$ cat src/rtl/cpu_pkg.sv
// Shared CPU core constants: register-bank defaults and sequencer state encodings.
package cpu_pkg;
    localparam int REG_DW    = 16;
    localparam int REG_DEPTH = 16;
    localparam int REG_NREAD = 2;

    localparam logic ST_IDLE  = 1'b0;
    localparam logic ST_CLEAR = 1'b1;

    typedef enum logic {
        S_IDLE  = ST_IDLE,
        S_CLEAR = ST_CLEAR
    } rf_state_e;
endpackage

$ cat src/rtl/regfile_mp_if.sv
// Register-file port bundle: decode/writeback side is master, register file is slave.
interface regfile_mp_if
    import cpu_pkg::*;
#(
    parameter int DW    = REG_DW,
    parameter int AW    = $clog2(REG_DEPTH),
    parameter int NREAD = REG_NREAD
);
    logic                clr;
    logic                busy;
    logic                we;
    logic [AW-1:0]       waddr;
    logic [DW-1:0]       wdata;
    logic [NREAD*AW-1:0] raddr;
    logic [NREAD*DW-1:0] rdata;

    modport master (output clr, we, waddr, wdata, raddr, input busy, rdata);
    modport slave  (input clr, we, waddr, wdata, raddr, output busy, rdata);
endinterface

$ cat src/rtl/regfile_rdport.sv
// One combinational read port: busy forces zero, then hardwired r0, then write bypass, then array.
module regfile_rdport #(
    parameter int DW      = 16,
    parameter int AW      = 4,
    parameter int BYPASS  = 1,
    parameter int ZERO_R0 = 0
) (
    input  logic          busy,
    input  logic          we,
    input  logic [AW-1:0] waddr,
    input  logic [DW-1:0] wdata,
    input  logic [AW-1:0] raddr,
    input  logic [DW-1:0] mem_q,
    output logic [DW-1:0] rdata
);
    always_comb begin
        rdata = mem_q;
        if (busy)
            rdata = '0;
        else if ((ZERO_R0 != 0) && (raddr == '0))
            rdata = '0;
        else if ((BYPASS != 0) && we && (waddr == raddr))
            rdata = wdata;
    end
endmodule

$ cat src/rtl/regfile_mp.sv
// Parametrised multi-read-port register file. The array has no reset; a sequencer
// sweeps zeros into it one entry per cycle after reset or on a clear request.
module regfile_mp
    import cpu_pkg::*;
#(
    parameter int DW      = REG_DW,
    parameter int DEPTH   = REG_DEPTH,
    parameter int AW      = $clog2(DEPTH),
    parameter int NREAD   = REG_NREAD,
    parameter int BYPASS  = 1,
    parameter int ZERO_R0 = 0
) (
    input  logic         clk,
    input  logic         rst,
    regfile_mp_if.slave  bus
);
    rf_state_e     state, state_nxt;
    logic [AW-1:0] cnt, cnt_nxt;
    logic          busy;

    logic          mem_we;
    logic [AW-1:0] mem_wa;
    logic [DW-1:0] mem_wd;
    logic [DW-1:0] mem [DEPTH];

    always_ff @(posedge clk or posedge rst) begin
        if (rst) begin
            state <= S_CLEAR;
            cnt   <= '0;
        end else begin
            state <= state_nxt;
            cnt   <= cnt_nxt;
        end
    end

    always_comb begin
        state_nxt = state;
        cnt_nxt   = cnt;
        case (state)
            S_CLEAR: begin
                if (cnt == AW'(DEPTH - 1)) begin
                    state_nxt = S_IDLE;
                    cnt_nxt   = '0;
                end else begin
                    cnt_nxt = cnt + 1'b1;
                end
            end
            default: begin
                if (bus.clr) begin
                    state_nxt = S_CLEAR;
                    cnt_nxt   = '0;
                end
            end
        endcase
    end

    assign busy     = (state == S_CLEAR);
    assign bus.busy = busy;

    // Single write port shared by the sweep and writeback; the array stays untouched while rst is held.
    always_comb begin
        mem_we = 1'b0;
        mem_wa = bus.waddr;
        mem_wd = bus.wdata;
        if (!rst) begin
            if (busy) begin
                mem_we = 1'b1;
                mem_wa = cnt;
                mem_wd = '0;
            end else begin
                mem_we = bus.we && !((ZERO_R0 != 0) && (bus.waddr == '0));
            end
        end
    end

    always_ff @(posedge clk) begin
        if (mem_we)
            mem[mem_wa] <= mem_wd;
    end

    for (genvar k = 0; k < NREAD; k++) begin : g_rd
        logic [AW-1:0] ra;
        assign ra = bus.raddr[k*AW +: AW];

        regfile_rdport #(
            .DW      (DW),
            .AW      (AW),
            .BYPASS  (BYPASS),
            .ZERO_R0 (ZERO_R0)
        ) u_rd (
            .busy  (busy),
            .we    (bus.we),
            .waddr (bus.waddr),
            .wdata (bus.wdata),
            .raddr (ra),
            .mem_q (mem[ra]),
            .rdata (bus.rdata[k*DW +: DW])
        );
    end
endmodule

$ cat src/flat_wrapper.sv
// flat-port wrapper written by rule: the top's interface ports become plain ports
module regfile_mp_flat import cpu_pkg::*;
#(
    parameter int DW      = REG_DW,
    parameter int DEPTH   = REG_DEPTH,
    parameter int AW      = $clog2(DEPTH),
    parameter int NREAD   = REG_NREAD,
    parameter int BYPASS  = 1,
    parameter int ZERO_R0 = 0
)
  (clk, rst, bus_clr, bus_we, bus_waddr, bus_wdata, bus_raddr, bus_busy, bus_rdata);
  regfile_mp_if #(.DW(DW), .AW(AW), .NREAD(NREAD)) bus_i ();
  input  logic clk;
  input  logic rst;
  input wire logic [$bits(bus_i.clr)-1:0] bus_clr;
  input wire logic [$bits(bus_i.we)-1:0] bus_we;
  input wire logic [$bits(bus_i.waddr)-1:0] bus_waddr;
  input wire logic [$bits(bus_i.wdata)-1:0] bus_wdata;
  input wire logic [$bits(bus_i.raddr)-1:0] bus_raddr;
  output wire logic [$bits(bus_i.busy)-1:0] bus_busy;
  output wire logic [$bits(bus_i.rdata)-1:0] bus_rdata;
  assign bus_i.clr = bus_clr;
  assign bus_i.we = bus_we;
  assign bus_i.waddr = bus_waddr;
  assign bus_i.wdata = bus_wdata;
  assign bus_i.raddr = bus_raddr;
  assign bus_busy = bus_i.busy;
  assign bus_rdata = bus_i.rdata;
  regfile_mp #(.DW(DW), .DEPTH(DEPTH), .AW(AW), .NREAD(NREAD), .BYPASS(BYPASS), .ZERO_R0(ZERO_R0)) u_core (.clk(clk), .rst(rst), .bus(bus_i));
endmodule
$ cat config.mk
export PLATFORM = ihp-sg13g2
export DESIGN_NAME = regfile_mp_flat
export DESIGN_NICKNAME = d
export VERILOG_FILES = /design/src/rtl/cpu_pkg.sv /design/src/rtl/regfile_mp_if.sv /design/src/rtl/regfile_rdport.sv /design/src/rtl/regfile_mp.sv /design/src/flat_wrapper.sv
export SDC_FILE = /design/constraint.sdc
export NUM_CORES = 1
export LEC_CHECK = 0
export BUFFER_PORTS_ARGS = -buffer_cell sg13g2_buf_2
export CORE_MARGIN = 20
export CORE_UTILIZATION = 57
export CTS_CLUSTER_DIAMETER = 60
export DETAILED_ROUTE_END_ITERATION = 10
export PLACE_DENSITY = 0.76
export SYNTH_ARGS = -nofsm -noshare
export SYNTH_HDL_FRONTEND = slang
export SYNTH_SLANG_ARGS = --single-unit
$ cat constraint.sdc
create_clock -name clk -period 3.65 [get_ports clk]
set_input_delay 0.73 -clock clk [delete_from_list [all_inputs] [get_ports clk]]
set_output_delay 0.73 -clock clk [all_outputs]
set_load 0.02 [all_outputs]
==> results of run 1 <==
## cell families after synthesis
group	after synthesis	synth area share (%)
buf+inv	134	6.05
compound gates	104	4.06
other cells	1	0.0273
xor+xnor	10	0.547
mux	390	36.3
flops	261	48.1
simple gates	139	4.89
## where the power goes
part	switching (W)	internal (W)
Clock	0.000902	0.00182
Combinational	0.000860	0.00141
Sequential	0.000639	0.00557
Total	0.00240	0.00880
## placed cells by master (no fill, tap or decap), drive strengths merged
cell / instances
mux2: 262
dfrbpq: 261
tiehi: 256
buf: 249
mux4: 128
a22oi: 64
and2: 55
nand3: 46
o21ai: 35
inv: 14
nor2b: 12
xor2: 9
nor2: 6
nand2: 5
nand3b: 4
and3: 4
a21o: 3
nor4: 3
nand2b: 2
or2: 2
a21oi: 2
xnor2: 1
## metrics by stage
stage	area (µm²)	setup slack, ns	cells	util, %
floorplan	28400	1.27	1294	-
global placement	28400	0.729	1362	62.3
detailed placement	28400	0.723	1362	62.3
CTS	30500	0.715	1423	67.0
global route	30500	0.610	1423	67.0
finish	30500	0.691	1423	67.0
## cells in the mapped netlist
master / n / area (µm²)
sg13g2_buf_8: 22 / 519
sg13g2_nand3_1: 46 / 417
sg13g2_dfrbpq_1: 261 / 12800
sg13g2_mux2_1: 260 / 4720
sg13g2_nor4_2: 2 / 43.5
sg13g2_and3_2: 2 / 25.4
sg13g2_a21o_1: 3 / 38.1
sg13g2_buf_1: 48 / 348
sg13g2_nand3b_1: 4 / 50.8
sg13g2_buf_4: 25 / 363
sg13g2_nor2_1: 6 / 43.5
sg13g2_and2_1: 55 / 499
sg13g2_nor4_1: 1 / 10.9
sg13g2_a22oi_1: 64 / 694
sg13g2_mux2_2: 2 / 39.9
sg13g2_tiehi: 1 / 7.26
sg13g2_nor2b_1: 12 / 109
sg13g2_nand2_1: 5 / 36.3
sg13g2_xnor2_1: 1 / 14.5
sg13g2_o21ai_1: 35 / 318
sg13g2_or2_1: 2 / 18.1
sg13g2_a21oi_2: 2 / 29.0
sg13g2_inv_1: 4 / 21.8
sg13g2_buf_16: 1 / 45.4
sg13g2_buf_2: 34 / 308
sg13g2_xor2_1: 9 / 131
sg13g2_nand2b_1: 2 / 18.1
sg13g2_mux4_1: 128 / 4880
sg13g2_and3_1: 2 / 25.4
## metal layers
layer	global-route usage [%]	vias to the layer above	wire length (µm)
Metal5	0.0898	-	174
Metal4	0.113	16	1860
Metal3	18.3	296	25400
Metal2	26.8	4646	27700
Metal1	-	4783	-
## worst paths after layout
| path | startpoint | end | slack [ns] | cells past startpoint |
|---|---|---|---|---|
| max in group asynchronous | rst | u_core.cnt[0] | 2.86 | 2 |
| min in group asynchronous | rst | u_core.cnt[3] | 0.77 | 2 |
| worst max-delay path | bus_raddr[0] | bus_rdata[8] | 0.69 | 8 |
| worst min register to register | u_core.mem[2][10] | u_core.mem[2][10] | 0.33 | 1 |
| worst min-delay path | u_core.mem[2][10] | u_core.mem[2][10] | 0.33 | 1 |
| worst max register to register | u_core.bus.busy | u_core.mem[6][8] | 1.60 | 6 |
## area by class of cell
type	instances	area (µm²)
repair buffers	198	1590
fillers	1968	15100
flip-flops and latches	261	12800
clock buffers	51	2070
clock inverters	10	59.9
multi-input cells	643	12200
inverters	4	21.8
tie cells	256	1860
## registers in the layout, summed over array words and instances, names as in the netlist
signal	cells
u_core.cnt	4
u_core.mem	256
u_core.bus.busy	1
==> flow_results.org, run 1 <==
** Synthesis
- Synthesis produced a netlist whose cell count is 1039.
- Summing the sequential cell areas from Yosys gives 48.1% of the chip area.
- Warning count from the yosys run :: 1
- The mapped netlist covers about 27000 µm².
- After synthesis, the netlist uses 29 different library cells.
- A synthesized cell averages 25.6 µm².
- Number of storage elements in the synthesis netlist :: ~260

** Timing
- Setup violations remaining at the end of the flow were counted as 0.
- Total negative setup slack :: 0 ns
- Setup repair after global routing left no endpoint under its margin.
- On the final layout, the worst clock skew is around 0.0072 ns.
- In this run the tightest slew margin relative to its limit is 74.2%.
- On the final layout, the worst hold slack is between 0.3 and 0.4 ns.
- Dividing the final minimum period by the clock period gives 81.1%.
- Final Hold Viols :: 0
- The number of max-fanout violations in the final report was 0.
- Number of pins exceeding their max-slew limit in the final report :: 0
- Pin slew with the least headroom to its limit :: 0.646 ns
- Min cycle time layout :: between 2 and 3 ns
- Based on the critical path, the design can be clocked at up to 0.338 GHz.

** Power
- In this run the static leakage power is 1170 nW.
- The completed layout was analyzed and its total power is 0.0112 W.
- Max IR drop VDD :: approximately 5.7 mV
- Dividing total power by cell area gives a power density of 367 nW/µm².

** CTS
- Buffers inserted during clock tree synthesis total 44.
- TritonCTS built the clock tree.
- Clock tree synthesis selected as its root buffer the cell sg13g2_buf_8.
- Cts hold-fix bufs :: 0
- The number of gates resized after CTS was 0.
- Post CTS Setup Buffer Count :: 0
- For the worst-skew pair, the clock arrives at the later sink with an insertion delay of 0.31 ns.
- Counting every sink on the clock net gives 261.
- The clock passes through at most 3 buffers.
- The clock tree synthesis step divided the H-tree into 3 levels.
- Clock-pin slew was measured on the worst setup and hold paths at 0.02 ns.

** Global routing
- Overall routing resource usage :: about 11%
- Global route total overflow :: 0
- Entering global routing, the biggest net connects 9 pins.
- Vias in the first global route :: 10.2k
- The number of antenna violations at the first check in global routing came to 0.
- The first global-routing pass estimated between 80000 and 90000 µm of wire.

** Floorplanning
- DIE HEIGHT :: 256 µm
- Starting utilization of the core area :: 58.2%
- Core Box Area :: approximately 46000 µm²
- Die Footprint :: between 60000 and 70000 µm²
- Number of top-level pins :: 65
- Die Wd :: 256 µm
- Across the placement rows, the number of tap cells is 0.
- Row generation in the floorplan step produced 56 rows.

** Routing
- Total vias in the final route :: 9741
- Detailed-route wire length :: 55100 µm
- In the routed design, unresolved DRC markers number 0.
- Drt via density :: 6.85
- First DRT Iteration DRCs :: between 500 and 600
- WL/cell :: 38.7 µm
- Routed Antenna Nets :: 0
- The first detailed-routing pass ran for 5 iterations.

** Setup path
- Required arrival time at the worst endpoint :: around 3 ns
- Kind of start point of the critical path :: primary input
- Worst path slowest cell :: sg13g2_nor2b_1
- Critical path buffer and inverter count :: 4
- The worst setup path is captured at a primary output.
- The cell family contributing the most delay on the critical path is buffers and inverters.
- Crit path top cell by count :: sg13g2_buf_2
- The largest single stage delay on the critical path is 0.42 ns.
- Of all nets on the critical path, the largest fanout is 8.
- Traced cell by cell, the critical path runs through buf_2 -> buf_1 -> nor2b_1 -> buf_2 -> a22oi_1 -> and2_1 -> o21ai_1 -> buf_2.
- Critical path class :: in -> out
- Data arrival time of the critical path :: ~2.2 ns

** Outcome
- The run finished with clean final reports.

** Flow run
- Max-cap violations in this run came to 0.

** Finish
- Relative to the synthesized area, the layout overhead comes to 15.0%.
- The final layout contains 1440 nets.
- In the final layout, the share of cells above drive strength 1 is 10.1%.
- 0 antenna diodes ended up in the layout.

** Hold path
- Type of the tightest min-delay check :: reg -> reg

** Place
- Port-buffer cells :: between 60 and 70
- The congestion estimate from routability-driven global placement came to 0.500.
- Once detailed placement completed, the half-perimeter wirelength came to 40300 µm.
Power figures use the tool's default switching activity.
==> run 2: changes to the inputs <==
--- a/config.mk
+++ b/config.mk
@@ -5,12 +5,13 @@
 export SDC_FILE = /design/constraint.sdc
 export NUM_CORES = 1
 export LEC_CHECK = 0
+export ABC_AREA = 1
 export BUFFER_PORTS_ARGS = -buffer_cell sg13g2_buf_2
 export CORE_MARGIN = 20
 export CORE_UTILIZATION = 57
 export CTS_CLUSTER_DIAMETER = 60
 export DETAILED_ROUTE_END_ITERATION = 10
-export PLACE_DENSITY = 0.76
+export PLACE_DENSITY = 0.78
 export SYNTH_ARGS = -nofsm -noshare
 export SYNTH_HDL_FRONTEND = slang
 export SYNTH_SLANG_ARGS = --single-unit
==> constraint.sdc (replaced) <==
create_clock -name clk -period 2.5 [get_ports clk]
set_input_delay 0.5 -clock clk [delete_from_list [all_inputs] [get_ports clk]]
set_output_delay 0.5 -clock clk [all_outputs]
set_load 0.02 [all_outputs]
==> run 2 against run 1 <==
  * Clock power is 53% higher
  * Clock skew is 0.0048 ns higher
  * Synthesized cell count is 130% higher
  * First-iteration DRC count grew to 2.6 times the previous value
  * Hold slack worse by 0.043 ns
==> flow_results.org, run 2 <==
** Outcome
- Status :: finished clean (unchanged)

** CTS
- Clock slew seen by the registers of the worst setup and hold paths :: 0.02 ns (about the same)
- Maximum buffer depth of the clock tree :: 3 (unchanged)
- The number of CTS-inserted buffers is 47 (was 44).
- Sink Count :: 261 (unchanged)
- Cts hold-fix bufs :: 0 (unchanged)
- Clock latency on the worst-skew pair :: 0.31 ns (about the same)
- Cell chosen for the clock root :: sg13g2_buf_8 (unchanged)
- The CTS tree was built (unchanged).
- Count of instances resized after the clock tree is built :: 0 (unchanged)
- The number of levels the H-tree was split into was 3 (unchanged).
- Post CTS Setup Buffer Count :: 0 (unchanged)

** Synthesis
- Area share of and/or/nand/nor cells after synthesis :: 37.3% (was 4.89%)
- Warning count from the yosys run :: 1 (unchanged)
- The post-synthesis xor/xnor area fraction is 0.136% (was 0.547%).
- Multiplexer share of the synthesized area :: 0% (was 36.3%)
- The cell type contributing the most total cell area after synthesis is sg13g2_dfrbpq_1 (unchanged).
- The cell area after technology mapping was 32000 µm² (was 26600 µm²).
- Most common cell in the netlist :: sg13g2_nand2_1 (was sg13g2_dfrbpq_1)
- The share of the synthesized area in compound gates (AO/OA/AOI/OAI) was 8.88% (was 4.06%).
- Fraction of synthesized cell area taken by the top area cell type :: 39.9% (was 48.1%)
- The share of the yosys chip area belonging to registers is 39.9% (was 48.1%).
- Synthesized area per cell :: 13.3 µm² (was 25.6 µm²)
- Commonest cells in the synthesized netlist :: 615 x sg13g2_nand2_1, 399 x sg13g2_nand3_1, 272 x sg13g2_o21ai_1 (was 261 x sg13g2_dfrbpq_1, 260 x sg13g2_mux2_1, 128 x sg13g2_mux4_1)
- The number of flip-flops and latches in the synthesized netlist was 261 (unchanged).
- Main area contributors after synthesis :: sg13g2_dfrbpq_1 40%, sg13g2_nand2_1 14%, sg13g2_nand3_1 11% (was sg13g2_dfrbpq_1 48%, sg13g2_mux4_1 18%, sg13g2_mux2_1 18%)
- The synthesized instance count came to 2403 (was 1039).
- Distinct cell type count of the synthesized netlist :: 26 (was 29)
- The primary flip-flop cell chosen by synthesis mapping is sg13g2_dfrbpq_1 (unchanged).
- Largest family of logic cells by synthesized area :: simple AND/OR/NAND/NOR gates (was multiplexers)

** Global routing
- The number of antenna violations at the first check in global routing is 0 (unchanged).
- The global-route wire length before repair was 114000 µm (was 81800 µm).
- The number of global-route vias before repair is 16.4k (was 10.2k).
- Global route total overflow :: 0 (unchanged)
- Pin count of the biggest net entering global routing :: 9 (unchanged)
- The total routing resource utilization after global routing is 12.6% (was 11.1%).

** Finish
- The count of antenna diodes in the layout was 0 (unchanged).
- P&R area growth vs syn :: 11.6% (was 15.0%)
- Commonest non-fill, non-tap cell in the layout :: sg13g2_nand2_1 (was sg13g2_dfrbpq_1)
- Non-filler instance count after layout :: 2869 (was 1423)
- Register with the most flip-flops :: u_core.mem (unchanged)
- Max reg flops :: 256 (unchanged)
- Share of layout cells above drive strength 1 :: 12.8% (was 10.1%)
- Most frequent cells in the layout :: 615 x sg13g2_nand2_1, 399 x sg13g2_nand3_1, 272 x sg13g2_o21ai_1 (was 261 x sg13g2_dfrbpq_1, 260 x sg13g2_mux2_1, 256 x sg13g2_tiehi)
- Total number of nets in the final design :: 2884 (was 1440)

** Place
- The total placed cells including tap cells came to 2803 (was 1362).
- Post-place setup slack :: 0.0869 ns (was 0.723 ns)
- Post-detail-place hpwl :: 58200 µm (was 40300 µm)
- The final weighted congestion in routability-driven placement is 0.543 (was 0.500).
- Port-buffer cells :: 64 (unchanged)

** Floorplanning
- DIE HEIGHT :: 277 µm (was 256 µm)
- The core outline area is 54600 µm² (was 45600 µm²).
- Starting utilization of the core area :: 58.7% (was 58.2%)
- The well-tap cell count was 0 (unchanged).
- The standard-cell row count is 61 (was 56).
- The number of I/O pins was 65 (unchanged).
- The die area is 76700 µm² (was 65500 µm²).
- The horizontal extent of the die is 277 µm (was 256 µm).

** Hold path
- Beginning of the worst hold path :: u_core.mem[12][10] (was u_core.mem[2][10])
- The worst min-delay path class is reg -> reg (unchanged).
- The instance count along the most critical hold path came to 2 (was 1).
- The worst hold path endpoint is u_core.mem[12][10] (was u_core.mem[2][10]).

** Power
- Power per standard cell area :: 483 nW/µm² (was 367 nW/µm²)
- The peak ir drop on the vdd network was 24.1 mV (was 5.66 mV).
- The static leakage power came to 1370 nW (was 1170 nW).
- The sum of internal, switching and leakage power came to 0.0173 W (was 0.0112 W).

** Routing
- The via count was 17.4k (was 9741).
- The count of antenna-violating nets left after detailed routing was 0 (unchanged).
- The detailed-router iteration count before antenna repair was 5 (unchanged).
- The detail-routed via count per cell was 6.07 (was 6.85).
- The routed wire length came to 74500 µm (was 55100 µm).
- The DRC violation count after routing came to 0 (unchanged).
- First DRT Iteration DRCs :: 1468 (was 570)
- The wire length per cell was 26.0 µm (was 38.7 µm).

** Timing
- Based on the critical path, the design can be clocked at up to 0.420 GHz.
- The number of max-slew violations in the final report was 0 (unchanged).
- The worst setup margin was 0.121 ns (was 0.691 ns).
- Min cycle time layout :: 2.38 ns
- The number of max-fanout violations in the final report is 0 (unchanged).
- Pin slew with the least headroom to its limit :: 0.303 ns (was 0.646 ns)
- Setup repair after global routing missed its margin :: no (unchanged)
- The worst max-slew margin expressed relative to the limit was 87.9% (was 74.2%).
- Of the available clock period, the critical path in the final layout requires 95.2%.
- Final Hold Viols :: 0 (unchanged)
- The total setup violations reported at the end of the flow is 0 (unchanged).
- The worst-case clock skew came to 0.0120 ns (was 0.00721 ns).
- Total negative setup slack :: 0 ns (unchanged)

** Setup path
- Worst path slowest cell :: sg13g2_buf_1 (was sg13g2_nor2b_1)
- The kind of end point of the critical path was a primary output (unchanged).
- Critical path peak fanout :: 8 (unchanged)
- Kind of start point of the critical path :: primary input (unchanged)
- Cell depth of the worst flop-to-flop path :: 10 (was 6)
- Critical path buffer and inverter count :: 6 (was 4)
- The register-to-register setup slack is 0.71 ns (was 1.60 ns).
- The end of the worst register-to-register path was u_core.mem[1][7] (was u_core.mem[6][8]).
- Required arrival time at the worst endpoint :: 2.00 ns (was 2.92 ns)
- Largest delay contributor family on the critical path :: buffers and inverters (unchanged)
- The critical path arrival was 1.88 ns (was 2.23 ns).
- The beginning of the worst register-to-register path was u_core.bus.busy (unchanged).
- The largest stage delay on the critical path is 0.22 ns (was 0.42 ns).
- Critical path class :: in -> out (unchanged)
- CP cell instances: buf_2 -> inv_2 -> buf_2 -> buf_1 -> buf_1 -> nand2_1 -> nand3_1 -> nand3_1 -> nand3_1 -> nor2b_1 -> nor2b_1 -> buf_2 (was buf_2 -> buf_1 -> nor2b_1 -> buf_2 -> a22oi_1 -> and2_1 -> o21ai_1 -> buf_2).
- Critical path startpoint :: bus_raddr[6] (was bus_raddr[0])

** Flow run
- The number of max-cap violations came to 0 (unchanged).
[run 2: layer usage]
layer   up-vias  GRT usage (%)  wire [µm]
Metal1     8498              -          -
Metal2     7796           32.0      35600
Metal3     1095           18.7      30900
Metal4       29           1.17       7870
Metal5        -              0        222
[run 2: report_power, final]
group          switching, W  internal [W]  total [W]
Combinational       0.00245       0.00164    0.00409
Clock               0.00141       0.00275    0.00416
Sequential         0.000884       0.00814    0.00903
[run 2: cell type report]
cell class,count,area [µm²]
clock inverter,14,105
timing repair buffer,362,2920
inverter,197,1100
fill,2840,18800
clock buffer,52,2140
tie,256,1860
multi-input combinational,1727,14800
sequential,261,12800
[run 2: logic make-up (layout without fill, tap and decap cells)]
family	Yosys count	in the layout
xor gates and xnor gates	3	3
buffers and inverters	414	625
other	1	256
AOI/OAI and AO/OA	311	311
DFF	261	261
and+or+nand+nor	1413	1413
[run 2: worst max-delay path by stage]
stage               slack, ns            end  cells after the start
global route            0.009  bus_rdata[11]                     11
CTS                      0.09  bus_rdata[28]                     10
detailed placement       0.09  bus_rdata[28]                     10
floorplan                0.66  bus_rdata[21]                     12
global placement         0.13  bus_rdata[28]                     10
finish                   0.12  bus_rdata[18]                     12
[run 2: worst min-delay path: cells and delay by family (launching register included)]
family | cells | cell delay [ns]
flip-flops | 1 | 0.18
AO/OA/AOI/OAI | 1 | 0.04
AND/OR/NAND/NOR | 1 | 0.04
[run 2: metrics by stage]
stage / hold WS [ns] / cell area, µm² / util (%)
2_1_floorplan: 0.266 / 33900 / -
3_3_place_gp: 0.278 / 33500 / 61.4
3_5_place_dp: 0.281 / 33500 / 61.4
4_1_cts: 0.288 / 35700 / 65.5
5_1_grt: 0.295 / 35700 / 65.5
6_report: 0.286 / 35700 / 65.5
==> run 3: changes to the inputs <==
--- a/config.mk
+++ b/config.mk
@@ -12,6 +12,7 @@
 export CTS_CLUSTER_DIAMETER = 60
 export DETAILED_ROUTE_END_ITERATION = 10
 export PLACE_DENSITY = 0.78
+export RECOVER_POWER = 100
 export SYNTH_ARGS = -nofsm -noshare
 export SYNTH_HDL_FRONTEND = slang
 export SYNTH_SLANG_ARGS = --single-unit
==> run 3 against run 2 <==
  * Die area unchanged
  * Critical path depth down 1
  * Clock-buffer cell count unchanged
  * Core utilization down 0.42 points
  * Via count about the same
  * Total power down 0.41%
  * Sequential power about the same
==> flow_results.org, run 3 (synthesis results as in run 2) <==
** Outcome
- Status :: finished clean (unchanged)

** CTS
- Number of CTS-inserted buffers :: 47 (unchanged)
- The number of buffers on the longest clock path is 3 (unchanged).
- The total of cells resized after clock tree synthesis came to 0 (unchanged).
- Clock latency on the worst-skew pair :: 0.31 ns (about the same)
- Cell chosen for the clock root :: sg13g2_buf_8 (unchanged)
- The number of hold buffers added after cts came to 0 (unchanged).
- TritonCTS clock tree :: built (unchanged)
- Post CTS Setup Buffer Count :: 0 (unchanged)
- The total number of clock tree sinks is 261 (unchanged).
- Clock slew seen by the registers of the worst setup and hold paths :: 0.03 ns (was 0.02 ns)
- H-tree depth reported by CTS :: 3 (unchanged)

** Routing
- Number of DRC violations after detailed routing :: 0 (unchanged)
- Metal2 WL :: 36100 µm (was 35600 µm)
- The detailed-routed wire length on Metal4 came to 7300 µm (was 7870 µm).
- The count of antenna-violating nets left after detailed routing was 0 (unchanged).
- The detail-routed via count per cell came to 6.07 (about the same).
- Total vias in the final route :: 17.4k (about the same)
- The routed wire length came to 74600 µm (was 74500 µm).
- The detailed-router iteration count before antenna repair came to 6 (was 5).
- The number of DRC violations after detailed-routing iteration 0 came to 1564 (was 1468).
- The wire length on Metal3 came to 31100 µm (was 30900 µm).
- WL/cell :: 26.0 µm (about the same)

** Timing
- The worst-case clock skew was 0.0114 ns (was 0.0120 ns).
- Setup repair after global routing missed its margin: no (unchanged).
- The number of max-fanout violations in the final report came to 0 (unchanged).
- The period utilization came to 96.5% (was 95.2%).
- Min cycle time layout :: 2.41 ns (was 2.38 ns)
- The sum of negative setup slack was 0 ns (unchanged).
- The achievable clock frequency came to 0.414 GHz (was 0.420 GHz).
- The total setup violations reported at the end of the flow was 0 (unchanged).
- The number of max-slew violations in the final report came to 0 (unchanged).
- The worst setup margin was 0.0864 ns (was 0.121 ns).
- Final Hold Viols :: 0 (unchanged)
- The worst max-slew margin expressed relative to the limit was 80.5% (was 87.9%).
- Pin slew with the least headroom to its limit :: 0.488 ns (was 0.303 ns)

** Power
- The static leakage power is 1370 nW (about the same).
- The ratio of total power to cell area came to 485 nW/µm² (was 483 nW/µm²).
- The peak ir drop on the vdd network came to 24.3 mV (was 24.1 mV).

** Global routing
- Pin count of the biggest net entering global routing :: 9 (unchanged)
- The number of global-route vias before repair was 16.4k (unchanged).
- The global-route wire length before repair came to 114000 µm (unchanged).
- Global route total overflow :: 0 (unchanged)
- The total routing resource utilization after global routing was 12.6% (unchanged).
- Antenna violations before repair :: 0 (unchanged)

** Floorplanning
- Tap cells :: 0 (unchanged)
- The initial core utilization was 58.7% (unchanged).
- The die area is 76700 µm² (unchanged).
- Number of top-level pins :: 65 (unchanged)
- Number of standard-cell rows in the floorplan :: 61 (unchanged)
- Die Wd :: 277 µm (unchanged)
- The overall die height came to 277 µm (unchanged).
- Core Box Area :: 54600 µm² (unchanged)

** Setup path
- Largest stage delay, worst path :: 0.20 ns (was 0.22 ns)
- Critical path peak fanout :: 8 (unchanged)
- Critical path buffer and inverter count :: 6 (unchanged)
- Reg-to-reg setup timing slack :: 0.39 ns (was 0.71 ns)
- CP cell instances :: buf_2 -> inv_2 -> buf_2 -> buf_1 -> buf_1 -> nand3_1 -> nand3_1 -> nand3_1 -> nor2b_1 -> nor2_1 -> buf_1 (was buf_2 -> inv_2 -> buf_2 -> buf_1 -> buf_1 -> nand2_1 -> nand3_1 -> nand3_1 -> nand3_1 -> nor2b_1 -> nor2b_1 -> buf_2)
- The kind of end point of the critical path is a primary output (unchanged).
- The kind of start point of the critical path is a primary input (unchanged).
- Data arrival time of the critical path :: 1.91 ns (was 1.88 ns)
- The largest delay contributor family on the critical path is buffers and inverters (unchanged).
- The critical path data required time came to 2.00 ns (about the same).
- The kind of critical path was in -> out (unchanged).
- Worst path slowest cell :: sg13g2_buf_1 (unchanged)

** Finish
- The area overhead of the layout relative to synthesis was 10.9% (was 11.6%).
- The footprint of the multi-input gates came to 14700 µm² (was 14800 µm²).
- The area occupied by registers came to 12800 µm² (unchanged).
- The final net count is 2884 (unchanged).
- Most frequent cells in the layout :: 636 x sg13g2_nand2_1, 399 x sg13g2_nand3_1, 285 x sg13g2_buf_1 (was 615 x sg13g2_nand2_1, 399 x sg13g2_nand3_1, 272 x sg13g2_o21ai_1)
- The count of filler cells inserted in the layout came to 2887 (was 2840).
- The register name with the most flops was u_core.mem (unchanged).
- Count of inserted antenna diode cells :: 0 (unchanged)
- The layout cell share with drive strength beyond 1 was 10.6% (was 12.8%).
- The post-route cell area was 35500 µm² (was 35700 µm²).
- Commonest non-fill, non-tap cell in the layout :: sg13g2_nand2_1 (unchanged)
- Max reg flops :: 256 (unchanged)

** Flow run
- The number of max-cap violations is 0 (unchanged).

** Place
- Post-place setup slack :: 0.0869 ns (unchanged)
- The instance area at placement came to 33500 µm² (unchanged).
- Global placer's final weighted congestion :: 0.543 (unchanged)
- Post-detail-place hpwl :: 58200 µm (unchanged)
- Port-buffer cells :: 64 (unchanged)

** Hold path
- Type of the tightest min-delay check :: reg -> reg (unchanged)
-- run 3: changes by cell type in the layout (fill, tap and decap cells not counted), moves of 2 or more --
cell / before / now
sg13g2_nand2_1: 615 / 636
sg13g2_buf_8: 15 / 13
sg13g2_nand2_2: 174 / 153
sg13g2_a21oi_1: 35 / 37
sg13g2_a21oi_2: 4 / 2
sg13g2_nor2_1: 71 / 80
sg13g2_buf_1: 258 / 285
sg13g2_buf_2: 93 / 72
sg13g2_nor2_2: 11 / 2
sg13g2_buf_4: 6 / 2
-- run 3: tightest hold or removal path, cell delays in order, from the launching register on --
cell	delay, ns
sg13g2_dfrbpq_1	0.18
sg13g2_nand2_2	0.04
sg13g2_o21ai_1	0.04
-- run 3: through the flow --
step / utilization [%] / hold slack, ns / cells / power, W
2_1_floorplan: - / 0.266 / 2658 / 0.0120
3_3_place_gp: 61.4 / 0.278 / 2803 / 0.0128
3_5_place_dp: 61.4 / 0.281 / 2803 / 0.0130
4_1_cts: 65.5 / 0.288 / 2869 / 0.0172
5_1_grt: 65.1 / 0.295 / 2869 / 0.0180
6_report: 65.1 / 0.285 / 2869 / 0.0172
-- run 3: metal layers --
metal	vias to the layer above	track usage [%]	part of all wire (%)
Metal4	10	1.17	9.8
Metal3	1021	18.7	42
Metal5	-	0	0.14
Metal1	8492	-	-
Metal2	7901	32.0	48
-- run 3: cell type report --
cell class	instances	share of cell area [%]
clock inverter	14	0.296
multi-input combinational	1727	41.4
sequential	261	36.0
timing repair buffer	362	7.95
tie	256	5.23
clock buffer	52	6.03
inverter	197	3.09
-- run 3: final timing paths --
| kind | depth (start not counted) | endpoint | startpoint |
|---|---|---|---|
| max in group asynchronous | 2 | u_core.cnt[2] | rst |
| worst min register to register | 2 | u_core.mem[12][10] | u_core.mem[12][10] |
| worst max-delay path | 11 | bus_rdata[8] | bus_raddr[0] |
| worst max register to register | 10 | u_core.mem[12][8] | u_core.bus.busy |
| worst min-delay path | 2 | u_core.mem[12][10] | u_core.mem[12][10] |
| min in group asynchronous | 2 | u_core.bus.busy | rst |
-- run 3: power breakdown --
group          internal (W)  total [W]  switching, W
Clock               0.00275    0.00416       0.00141
Combinational       0.00160    0.00402       0.00242
Sequential          0.00814    0.00902      0.000881
Total                0.0125     0.0172       0.00471
